<file path="config.mk">
export PLATFORM = ihp-sg13g2
export DESIGN_NAME = alwr_demux_axis_fifo
export DESIGN_NICKNAME = d
export VERILOG_FILES = /design/src/rtl/alwr_demux_axis_fifo.sv
export SDC_FILE = /design/constraint.sdc
export NUM_CORES = 1
export LEC_CHECK = 0
export BUFFER_PORTS_ARGS = -buffer_cell sg13g2_buf_4
export CORE_MARGIN = 20
export CORE_UTILIZATION = 61
export CTS_BUF_LIST = sg13g2_buf_2 sg13g2_buf_4 sg13g2_buf_8
export CTS_CLUSTER_DIAMETER = 150
export DETAILED_ROUTE_END_ITERATION = 16
export PLACE_DENSITY_LB_ADDON = 0.25
export SYNTH_ARGS = -nofsm -noshare
export SYNTH_HDL_FRONTEND = slang
export SYNTH_SLANG_ARGS = --single-unit
</file>
<file path="constraint.sdc">
create_clock -name clk -period 2 [get_ports clk]
set_clock_uncertainty 0.15 [all_clocks]
set_input_delay 0.4 -clock clk [delete_from_list [all_inputs] [get_ports clk]]
set_output_delay 0.4 -clock clk [all_outputs]
set_load 0.01 [all_outputs]
</file>
<file path="src/rtl/alwr_demux_axis_fifo.sv">
// ---------------------------------------------------------------------------
// alwr_demux_axis_fifo
//
// Purpose:
//   Steers each accepted AL write into one of ADDR_TOTAL small FIFOs chosen by
//   the word address. Every FIFO feeds its own AXIS master lane, and each lane
//   can back-pressure on its own. Writes to unmapped word addresses
//   (address >= ADDR_TOTAL) are always accepted and thrown away.
//
// Ports:
//   clk            - sole clock
//   rst            - asynchronous, active-high reset
//   s_al_waddr     - word address (byte-address LSBs already dropped)
//   s_al_wdata     - write data
//   s_al_wvalid    - write valid
//   s_al_wready    - write accepted; 0 while rst or when the target FIFO is full
//   mn_axis_data   - lane i data at [i*DATA_WIDTH +: DATA_WIDTH] (FIFO head)
//   mn_axis_valid  - per-lane valid (FIFO not empty)
//   mn_axis_ready  - per-lane ready from the downstream consumers
//   drop_cnt       - number of writes to unmapped addresses (saturating)
//
// Configuration:
//   ALWR_DEMUX_AXIS_DROP_CNT_EN - when defined, drop_cnt counts accepted
//   unmapped writes and saturates at 16'hFFFF. When undefined, drop_cnt is
//   tied to zero and no counter is built.
// ---------------------------------------------------------------------------
module alwr_demux_axis_fifo #(
   parameter int DATA_BITS       = 2,
   parameter int DATA_WIDTH      = 8 << DATA_BITS,
   parameter int ADDR_TOTAL      = 2,
   parameter int ADDR_WIDTH      = $clog2(ADDR_TOTAL) + DATA_BITS,
   parameter int FIFO_DEPTH_BITS = 1
) (
   input  logic                             clk,
   input  logic                             rst,
   input  logic [ADDR_WIDTH-1:DATA_BITS]    s_al_waddr,
   input  logic [DATA_WIDTH-1:0]            s_al_wdata,
   input  logic                             s_al_wvalid,
   output logic                             s_al_wready,
   output logic [ADDR_TOTAL*DATA_WIDTH-1:0] mn_axis_data,
   output logic [ADDR_TOTAL-1:0]            mn_axis_valid,
   input  logic [ADDR_TOTAL-1:0]            mn_axis_ready,
   output logic [15:0]                      drop_cnt
);

   localparam int DEPTH = 1 << FIFO_DEPTH_BITS;

   // A count equal to the depth means full; the count is one bit wider than
   // the pointers so that this value is representable.
   localparam logic [FIFO_DEPTH_BITS:0] FULL_CNT = {1'b1, {FIFO_DEPTH_BITS{1'b0}}};

   logic [FIFO_DEPTH_BITS-1:0] wptr_q [ADDR_TOTAL];
   logic [FIFO_DEPTH_BITS-1:0] wptr_d [ADDR_TOTAL];
   logic [FIFO_DEPTH_BITS-1:0] rptr_q [ADDR_TOTAL];
   logic [FIFO_DEPTH_BITS-1:0] rptr_d [ADDR_TOTAL];
   logic [FIFO_DEPTH_BITS:0]   cnt_q  [ADDR_TOTAL];
   logic [FIFO_DEPTH_BITS:0]   cnt_d  [ADDR_TOTAL];
   logic [DATA_WIDTH-1:0]      mem_q  [ADDR_TOTAL][DEPTH];
   logic [DATA_WIDTH-1:0]      mem_d  [ADDR_TOTAL][DEPTH];

   logic [31:0]           waddr_ext;
   logic                  mapped;
   logic                  accept;
   logic [ADDR_TOTAL-1:0] hit;
   logic [ADDR_TOTAL-1:0] full;
   logic [ADDR_TOTAL-1:0] empty;
   logic [ADDR_TOTAL-1:0] push;
   logic [ADDR_TOTAL-1:0] pop;

   // Widen the word address so the mapped test works for any ADDR_WIDTH,
   // including addresses wider than the minimum needed for ADDR_TOTAL lanes.
   assign waddr_ext = 32'(s_al_waddr);
   assign mapped    = waddr_ext < 32'(ADDR_TOTAL);

   // One-hot lane select plus per-lane status derived only from the
   // registered counts, so wready never depends on downstream ready.
   always_comb begin
      hit   = '0;
      full  = '0;
      empty = '0;
      for (int i = 0; i < ADDR_TOTAL; i++) begin
         hit[i]   = mapped && (waddr_ext == 32'(i));
         full[i]  = (cnt_q[i] == FULL_CNT);
         empty[i] = (cnt_q[i] == '0);
      end
   end

   // Unmapped writes see no hit and are therefore always ready; a full target
   // lane refuses the write even if it is popping in this same cycle.
   assign s_al_wready = !rst && !(|(hit & full));
   assign accept      = s_al_wvalid && s_al_wready;

   // Push/pop strobes per lane, then next-state pointers, counts and storage.
   always_comb begin
      push  = '0;
      pop   = '0;
      mem_d = mem_q;
      for (int i = 0; i < ADDR_TOTAL; i++) begin
         push[i]   = accept && hit[i];
         pop[i]    = !empty[i] && mn_axis_ready[i];
         wptr_d[i] = wptr_q[i];
         rptr_d[i] = rptr_q[i];
         cnt_d[i]  = cnt_q[i];
         if (push[i]) begin
            wptr_d[i]             = wptr_q[i] + 1'b1;
            mem_d[i][wptr_q[i]]   = s_al_wdata;
         end
         if (pop[i]) begin
            rptr_d[i] = rptr_q[i] + 1'b1;
         end
         case ({push[i], pop[i]})
            2'b10:   cnt_d[i] = cnt_q[i] + 1'b1;
            2'b01:   cnt_d[i] = cnt_q[i] - 1'b1;
            default: cnt_d[i] = cnt_q[i];
         endcase
      end
   end

   // Pointer and occupancy registers; reset empties every lane at once.
   always_ff @(posedge clk or posedge rst) begin
      if (rst) begin
         for (int i = 0; i < ADDR_TOTAL; i++) begin
            wptr_q[i] <= '0;
            rptr_q[i] <= '0;
            cnt_q[i]  <= '0;
         end
      end else begin
         for (int i = 0; i < ADDR_TOTAL; i++) begin
            wptr_q[i] <= wptr_d[i];
            rptr_q[i] <= rptr_d[i];
            cnt_q[i]  <= cnt_d[i];
         end
      end
   end

   // FIFO storage carries no reset: its contents only matter while the
   // matching count is non-zero.
   always_ff @(posedge clk) begin
      mem_q <= mem_d;
   end

   // Each lane presents its head entry; valid follows the registered count.
   always_comb begin
      mn_axis_data  = '0;
      mn_axis_valid = '0;
      for (int i = 0; i < ADDR_TOTAL; i++) begin
         mn_axis_data[i*DATA_WIDTH +: DATA_WIDTH] = mem_q[i][rptr_q[i]];
         mn_axis_valid[i]                         = !empty[i];
      end
   end

`ifdef ALWR_DEMUX_AXIS_DROP_CNT_EN
   logic [15:0] drop_cnt_q;
   logic [15:0] drop_cnt_d;

   // Count accepted unmapped writes, holding at all-ones instead of wrapping.
   always_comb begin
      drop_cnt_d = drop_cnt_q;
      if (accept && !mapped && (drop_cnt_q != 16'hFFFF)) begin
         drop_cnt_d = drop_cnt_q + 16'd1;
      end
   end

   // The drop counter clears only on reset.
   always_ff @(posedge clk or posedge rst) begin
      if (rst) begin
         drop_cnt_q <= '0;
      end else begin
         drop_cnt_q <= drop_cnt_d;
      end
   end

   assign drop_cnt = drop_cnt_q;
`else
   assign drop_cnt = 16'h0000;
`endif

endmodule

</file>
==> flow_summary.yaml, run 1 <==
routing:
  ant_nets: 0
  drt_iter0_markers: 141
  vias_per_cell: 5.24
  wirelength_um: 19900
  drc: 0
  firstDrtPassIters: 4
  via_count: 3770
  route.detailed.wl_per_inst_um: 27.7
timing:
  setup_viol: 0
  maxSlewViolCount: 0
  tns_ns: 0
  hold_viol_final: 0
  fanout_violations: 1
  worstMarginPinSlew_ns: 0.236
  fin_crit_ns: 1.89
  max_freq_mhz: 530
  slew_headroom: 0.906
  grt_setup_unrepaired: "no"
  fin_crit_sh: 0.943
worst_setup_path:
  crit_fanout: 7
  crit_path_cell_trace: "buf_2 -> buf_1 -> mux2_1 -> buf_4"
  cp_data_required_time_ns: 1.45
  critPathBufInv: 3
  critPathSlowestCell: "dfrbpq_1"
  endpoint_kind: "primary output"
  max_stage_delay_ns: 0.26
  ff2ff_path_depth: 5
  r2r-end: "mem_q[83]$_DFFE_PP_"
  regToRegSetupSlack_ns: 0.65
  r2r_start: "cnt_q[3]$_DFFE_PP0P_"
  cp-start-kind: "register"
  cpLargestDelayFamily: "buffers and inverters"
  arrival_ns: 1.34
  worstSetupPathType: "reg -> out"
clock_tree:
  cts_tree: "done"
  post-cts-setup-buffers: 0
  clk_latency_ns: 0.42
  root_buffer: "buf_4"
  cts-htree-levels: 5
  clk_pin_slew_ns: 0.04
  clkSinkCount: 136
  cts_made_buffers: 49
  cts_max_path_buffers: 3
floorplan:
  coreArea_sq_um: 17800
  die_w_um: 175
  num_rows: 35
  num_io_pins: 121
  initial_utilization: 0.623
  dieArea_sq_um: 30600
  fp.dieH_um: 175
  nWellTaps: 0
finish:
  nFillCells: 622
  fin_util: 0.811
  finalNetCount: 752
  syn_to_final_growth_pct: 30.1
  drive_gt1_frac: 0.244
  diodes: 0
  multi_input_area_sq_um: 3950
  stdcell_count: 720
  final-seq-area_sq_um: 6660
  fin_area_sq_um: 14500
worst_hold_path:
  whs_endpoint: "cnt_q[1]$_DFFE_PP0P_"
  hold_path_depth: 2
  hp-class: "in -> reg"
  min_from: "mn_axis_ready[1]"
yosys:
  ys.flop_type: "dfrbpq_1"
  ys_seq_elements: 136
  yosysSeqAreaShare: 0.599
  synth_area_sq_um: 11100
  synth_cells: 416
  syn_avg_cell_area_sq_um: 26.7
  ys_types: 28
  ys_warn_count: 1
global_routing:
  grt.metal4_usage: 0
  globalRoute.busiestLayer: "Metal2"
  grt_pass1_vias: 4401
  grt_util_metal2: 0.230
  grt_use_metal3: 0.137
  grt-ovfl-total: 0
  grt_pass1_wl_um: 31000
  grt_usage: 0.0889
  antenna_found_initial: 0
  grt_max_degree: 17
placed_design:
  dpl-instance-area_sq_um: 13500
  dpl.hpwl_um: 15200
  dpl.cell_count: 658
  portBuffers: 104
  place_congestion: 0.533
flow_run:
  maxCapViolations: 0
power:
  irDropWorstVdd_mv: 10.8
  p_leak_uw: 0.334
  pwr_density_cell_nw_per_um2: 785
run_status:
  violations: "max-fanout violations"
  status: "finished, violations left"
-- layout make-up --
cell class | instances | area share
Sequential cell | 136 | 0.460
Clock buffer | 49 | 0.0592
Timing Repair Buffer | 144 | 0.130
Inverter | 6 | 0.00226
Multi-Input combinational cell | 233 | 0.273
Tie cell | 144 | 0.0722
Clock inverter | 8 | 0.00301
-- cells by family (layout without fill, tap and decap cells) --
group                     Yosys count  count (layout)  synth area share
AOI/OAI and AO/OA                   3               3           0.00343
buffers and inverters              45             207            0.0444
and+or+nand+nor                    32              32            0.0303
xor gates and xnor gates            5               5           0.00652
muxes                             193             193             0.315
other                               2             144           0.00130
DFF                               136             136             0.599
-- sequential cells by signal, summed over array words and instances, names as in the netlist --
signal,count
cnt_q,4
mem_q,128
rptr_q,2
wptr_q,2
-- power breakdown --
group,internal [uW],switching (uW)
logic,2230,1210
clock network,1200,779
registers,5460,477
total,8890,2470
-- Yosys cell counts, drive strengths merged (2+ instances only) --
cell type,number,area share
nor3,3,0.0038
xnor2,4,0.0052
or2,3,0.0024
nor2b,5,0.0047
nor2,2,0.0013
nand2,7,0.0046
a221oi,2,0.0026
buf,39,0.041
nor4,3,0.0039
nand3b,3,0.0034
nand4,2,0.0020
mux2,193,0.32
nand3,2,0.0016
dfrbpq,136,0.60
inv,6,0.0029
-- through the flow --
stage | setup WS (ns) | hold slack [ns] | total power (uW)
2_1_floorplan | 0.555 | 0.149 | 7740
3_3_place_gp | 0.370 | 0.158 | 9350
3_5_place_dp | 0.296 | 0.159 | 9470
4_1_cts | 0.0726 | 0.00782 | 11500
5_1_grt | 0.0145 | 0.000716 | 11900
6_report | 0.114 | 0.0196 | 11400
-- worst reg2reg max path, stage delays in order (launching register included) --
cell	delay [ns]
dfrbpq_1	0.21
nor2b_2	0.13
nor4_2	0.13
buf_1	0.21
buf_2	0.21
mux2_1	0.20
-- layer usage --
metal | part of all wire | wire length (um) | vias to the layer above
Metal1 | - | - | 2040
Metal2 | 0.57 | 11400 | 1704
Metal3 | 0.42 | 8430 | 26
Metal4 | 0.0064 | 128 | 0
Metal5 | 0 | 0 | -
-- repair_timing --
| action | 4_1_cts | 5_1_grt |
|---|---|---|
| gates resized for setup | 0 | 1 |
| hold endpoints to repair | 0 | 5 |
| endpoints found under the setup margin | 0 | 1 |
| hold buffers | 0 | 5 |
-- worst max-delay path by stage --
stage	start	endpoint	slack, ns	cells past startpoint
2_1_floorplan	s_al_waddr	mem_q[10]$_DFFE_PP_	0.55	6
3_3_place_gp	rst	mem_q[77]$_DFFE_PP_	0.37	6
3_5_place_dp	s_al_waddr	mem_q[59]$_DFFE_PP_	0.30	6
4_1_cts	rptr_q[1]$_DFFE_PP0P_	mn_axis_data[20]	0.07	3
5_1_grt	rptr_q[0]$_DFFE_PP0P_	mn_axis_data[33]	0.01	4
6_report	rptr_q[0]$_DFFE_PP0P_	mn_axis_data[33]	0.11	4
-- cell usage in the layout (no fill, tap or decap), types with 7 or more instances in the layout --
master / synthesis / routed
tiehi: 1 / 128
nand2_1: 7 / 7
dfrbpq_1: 136 / 136
buf_1: 24 / 20
buf_4: 1 / 138
mux2_1: 191 / 191
buf_8: 10 / 16
inv_1: 6 / 14
buf_2: 4 / 14
tielo: 1 / 16
Power figures use the tool's default switching activity.
==> run 2: changes to the inputs <==
Settings changed: BUFFER_PORTS_ARGS -buffer_cell sg13g2_buf_4 to not set, CORE_UTILIZATION 61 to 68, DONT_BUFFER_PORTS set to 1.
==> run 2 against run 1 <==
The flow still finishes with violations (max-fanout violations). Maximum frequency about the same. Sequential power about the same. Count of clock-buffer cells in the layout did not move. First-iteration DRC count is 2.1% lower. Combinational power decreased by 31%. Critical path type unchanged. Largest cell class unchanged.
==> flow_summary.yaml, run 2 (same netlist as run 1, synthesis figures left out) <==
clock_tree:
  clkSinkCount: 136
  cts-htree-levels: 5
  clk_pin_slew_ns: 0.04
  cts_made_buffers: 49
  post-cts-setup-buffers: 0
  cts_tree: "done"
  cts_max_path_buffers: 3
  clk_latency_ns: 0.43
  root_buffer: "buf_4"
finish:
  diodes: 0
  final_cell_mix: "mux2_1, dfrbpq_1, tiehi"
  multi_input_area_sq_um: 3950
  nFillCells: 490
  largest_reg_flops: 128
  final-seq-area_sq_um: 6660
  regMostFlops: "mem_q"
  largestRegisters: "mem_q x128, cnt_q x4"
  syn_to_final_growth_pct: 21.1
  drive_gt1_frac: 0.100
  fin_util: 0.846
  finalNetCount: 679
  final_common_cell: "mux2_1"
floorplan:
  initial_utilization: 0.698
  coreArea_sq_um: 15900
  die_w_um: 168
  num_rows: 33
  fp.dieH_um: 168
  num_io_pins: 121
  nWellTaps: 0
  dieArea_sq_um: 28200
placed_design:
  place_congestion: 0.519
  portBuffers: 0
  dp_slack_ns: 0.395
  dpl.hpwl_um: 14400
flow_run:
  maxCapViolations: 0
routing:
  firstDrtPassIters: 4
  ant_nets: 0
  drc: 0
  drt_iter0_markers: 138
  route.detailed.wl_per_inst_um: 30.7
  vias_per_cell: 5.47
  via_count: 3536
  wirelength_um: 19900
worst_hold_path:
  hold_path_depth: 2
  hp-class: "in -> reg"
  min_from: "mn_axis_ready[1]"
  whs_endpoint: "cnt_q[0]$_DFFE_PP0P_"
power:
  irDropWorstVdd_mv: 12.8
  p_leak_uw: 0.266
  pwr_density_cell_nw_per_um2: 766
worst_setup_path:
  arrival_ns: 1.34
  r2r-end: "mem_q[124]$_DFFE_PP_"
  worstSetupPathType: "reg -> out"
  regToRegSetupSlack_ns: 0.55
  endpoint_kind: "primary output"
  ff2ff_path_depth: 4
  cp-start-kind: "register"
  crit_fanout: 8
  r2r_start: "cnt_q[3]$_DFFE_PP0P_"
  cp_data_required_time_ns: 1.45
timing:
  slew_headroom: 0.877
  tns_ns: 0
  max_freq_mhz: 530
  fin_crit_sh: 0.943
  post-route-worst-setup-slack_ns: 0.113
  grt_setup_unrepaired: "no"
  maxSlewViolCount: 0
  hold_viol_final: 0
  fanout_violations: 1
  fin_hold_ws_ns: 0.0133
  worstMarginPinSlew_ns: 0.309
  setup_viol: 0
  fin_crit_ns: 1.89
global_routing:
  grt_pass1_wl_um: 29600
  grt_usage: 0.0953
  antenna_found_initial: 0
  grt_pass1_vias: 3998
  grt_max_degree: 17
  grt-ovfl-total: 0
run_status:
  violations: "max-fanout violations"
  status: "finished, violations left"
[run 2: changes by cell type in the layout (fill, tap and decap cells not counted)]
cell           before  now
buf_1              20   26
dlygate4sd3_1       5   37
buf_2              14    6
buf_4             138   35
[run 2: final cells by class]
| cell class | instances | share of cell area |
|---|---|---|
| inverters | 6 | 0.00242 |
| clock inverters | 8 | 0.00323 |
| clock buffers | 49 | 0.0636 |
| repair buffers | 71 | 0.0651 |
| multi-input cells | 233 | 0.294 |
| flip-flops and latches | 136 | 0.495 |
| tie cells | 144 | 0.0776 |
[run 2: report_power, final]
part / internal (uW) / switching (uW) / total [uW]
sequential: 5460 / 508 / 5970
clock: 1200 / 769 / 1970
combinational: 1360 / 1020 / 2370
[run 2: worst max path at each step]
stage	startpoint	end	slack, ns	cells past startpoint
after floorplan	s_al_waddr	mem_q[10]$_DFFE_PP_	0.55	6
final	rptr_q[0]$_DFFE_PP0P_	mn_axis_data[37]	0.11	2
after CTS	rptr_q[0]$_DFFE_PP0P_	mn_axis_data[62]	0.08	2
after global routing	rptr_q[0]$_DFFE_PP0P_	mn_axis_data[62]	0.02	2
after detailed placement	rst	mem_q[124]$_DFFE_PP_	0.39	4
after global placement	rst	mem_q[119]$_DFFE_PP_	0.41	4
[run 2: stage by stage]
stage          instance area [sq um]  instances  total power [uW]
6_report                       13500        647             10300
5_1_grt                        13500        647             10700
4_1_cts                        13500        647             10400
3_5_place_dp                   12000        553              8340
3_3_place_gp                   12000        553              8220
2_1_floorplan                  12200        558              7740
[run 2: worst max-delay path, cell delays in order, from the launching register on]
cell and delay [ns]:
dfrbpq_1 0.35, buf_1 0.29, mux2_1 0.27
[run 2: layer usage]
metal,global-route usage,vias to the layer above,routed length [um]
Metal3,0.134,36,7890
Metal2,0.261,1620,11700
Metal1,-,1880,-
Metal5,0,-,0
Metal4,0.00210,0,268
[run 2: what timing repair did]
item                                   4_1_cts  5_1_grt
endpoints found under the hold margin      135        0
hold buffers                                37        0
setup endpoints to repair                    0        0
resized for setup                            0        0
==> run 3: changes to the inputs <==
Settings changed: CORE_MARGIN 20 to 22.
==> run 3 against run 2 <==
The flow still finishes with violations (max-fanout violations). First-iteration DRC count fell by 15%. Critical path depth increased by 1. Final cell count grew 0.31%. Maximum frequency is 1.7% higher. Core utilization grew 0.057 points. Via count grew 1.5%. Sequential power is essentially flat. Hold slack gained 0.00055 ns. Critical endpoint is now mn_axis_data[11]. Largest cell class unchanged. Largest power group unchanged.
==> flow_summary.yaml, run 3 (same netlist as run 1, synthesis figures left out) <==
power:
  pwr_density_cell_nw_per_um2: 768
  irDropWorstVdd_mv: 13.0
  p_leak_uw: 0.267
  total_power_uw: 10300
floorplan:
  die_w_um: 172
  nWellTaps: 0
  dieArea_sq_um: 29500
  num_rows: 33
  initial_utilization: 0.698
  coreArea_sq_um: 15900
  num_io_pins: 121
  fp.dieH_um: 172
timing:
  hold_viol_final: 0
  grt_setup_unrepaired: "no"
  maxSlewViolCount: 0
  tns_ns: 0
  max_freq_mhz: 539
  worstMarginPinSlew_ns: 0.316
  post-route-worst-setup-slack_ns: 0.145
  slew_headroom: 0.874
  fanout_violations: 1
  fin_crit_ns: 1.85
  fin_crit_sh: 0.927
  setup_viol: 0
worst_setup_path:
  max_stage_delay_ns: 0.27
  crit_fanout: 8
  arrival_ns: 1.30
  crit_path_start: "rptr_q[1]$_DFFE_PP0P_"
  r2r_start: "cnt_q[3]$_DFFE_PP0P_"
  critPathSlowestCell: "dfrbpq_2"
  path_common_cell: "buf_2"
  worstSetupPathType: "reg -> out"
  endpoint_kind: "primary output"
  crit_path_cell_trace: "buf_2 -> buf_2 -> mux2_1"
  cp_data_required_time_ns: 1.45
  cp-start-kind: "register"
finish:
  stdcell_count: 649
  drive_gt1_frac: 0.108
  syn_to_final_growth_pct: 21.2
  fin_util: 0.846
  finalNetCount: 681
  largest_reg_flops: 128
  diodes: 0
  final_common_cell: "mux2_1"
  largestRegisters: "mem_q x128, cnt_q x4"
  final_cell_mix: "mux2_1, dfrbpq_1, tiehi"
  regMostFlops: "mem_q"
worst_hold_path:
  min_from: "mn_axis_ready[1]"
  hp-class: "in -> reg"
clock_tree:
  cts_made_buffers: 49
  cts_tree: "done"
  post-cts-setup-buffers: 0
  cts-htree-levels: 5
  root_buffer: "buf_4"
  clk_pin_slew_ns: 0.04
  cts_max_path_buffers: 3
  clkSinkCount: 136
  clk_latency_ns: 0.43
routing:
  via_count: 3589
  route.detailed.wl_per_inst_um: 29.9
  vias_per_cell: 5.53
  ant_nets: 0
  firstDrtPassIters: 4
  drc: 0
  drt_iter0_markers: 117
  wirelength_um: 19400
placed_design:
  dpl.cell_count: 556
  dp_slack_ns: 0.376
  place_congestion: 0.543
  portBuffers: 0
  dpl.hpwl_um: 13900
global_routing:
  grt_pass1_wl_um: 29600
  grt_usage: 0.0915
  grt_pass1_vias: 4047
  grt-ovfl-total: 0
  grt_max_degree: 17
  antenna_found_initial: 0
run_status:
  status: "finished, violations left"
  violations: "max-fanout violations"
flow_run:
  maxCapViolations: 0
-- run 3: final cells by class --
class | instances | area, sq um
Sequential cell | 136 | 6660
Multi-Input combinational cell | 233 | 3950
Fill cell | 483 | 2450
Tie cell | 144 | 1050
Timing Repair Buffer | 73 | 884
Clock buffer | 49 | 856
Clock inverter | 8 | 43.5
Inverter | 6 | 32.7
-- run 3: metrics by stage --
stage	hold WS, ns	instance area [sq um]
floorplan	0.149	12200
global placement	0.158	12000
detailed placement	0.159	12000
CTS	0.00756	13500
global route	0.00136	13500
finish	0.0139	13500
-- run 3: where the power goes --
group	total (uW)	switching, uW	internal [uW]
sequential	5960	498	5470
combinational	2400	1030	1370
clock	1990	786	1200
-- run 3: timing repair --
item	in CTS	in global routing
endpoints found under the hold margin	135	0
endpoints found under the setup margin	0	11
gates resized for setup	0	1
hold buffers	36	0
-- run 3: worst max-delay path: cells and delay by family, from the launching register on --
| family | cells | cell delay [ns] |
|---|---|---|
| buf+inv | 2 | 0.38 |
| flops | 1 | 0.27 |
| mux | 1 | 0.22 |
-- run 3: final timing paths --
kind	end	slack [ns]	cells after the start
max in group asynchronous	cnt_q[1]$_DFFE_PP0P_	1.52	1
min in group asynchronous	rptr_q[1]$_DFFE_PP0P_	0.15	1
worst min register to register	mem_q[112]$_DFFE_PP_	0.17	1
worst max register to register	mem_q[120]$_DFFE_PP_	0.56	4
worst min-delay path	cnt_q[0]$_DFFE_PP0P_	0.01	2
worst max-delay path	mn_axis_data[11]	0.15	3
-- run 3: routing by layer --
layer	vias to the layer above	routed length, um	track usage
Metal1	1894	-	-
Metal2	1671	10800	0.238
Metal3	24	8470	0.140
Metal4	0	128	0
Metal5	-	0	0
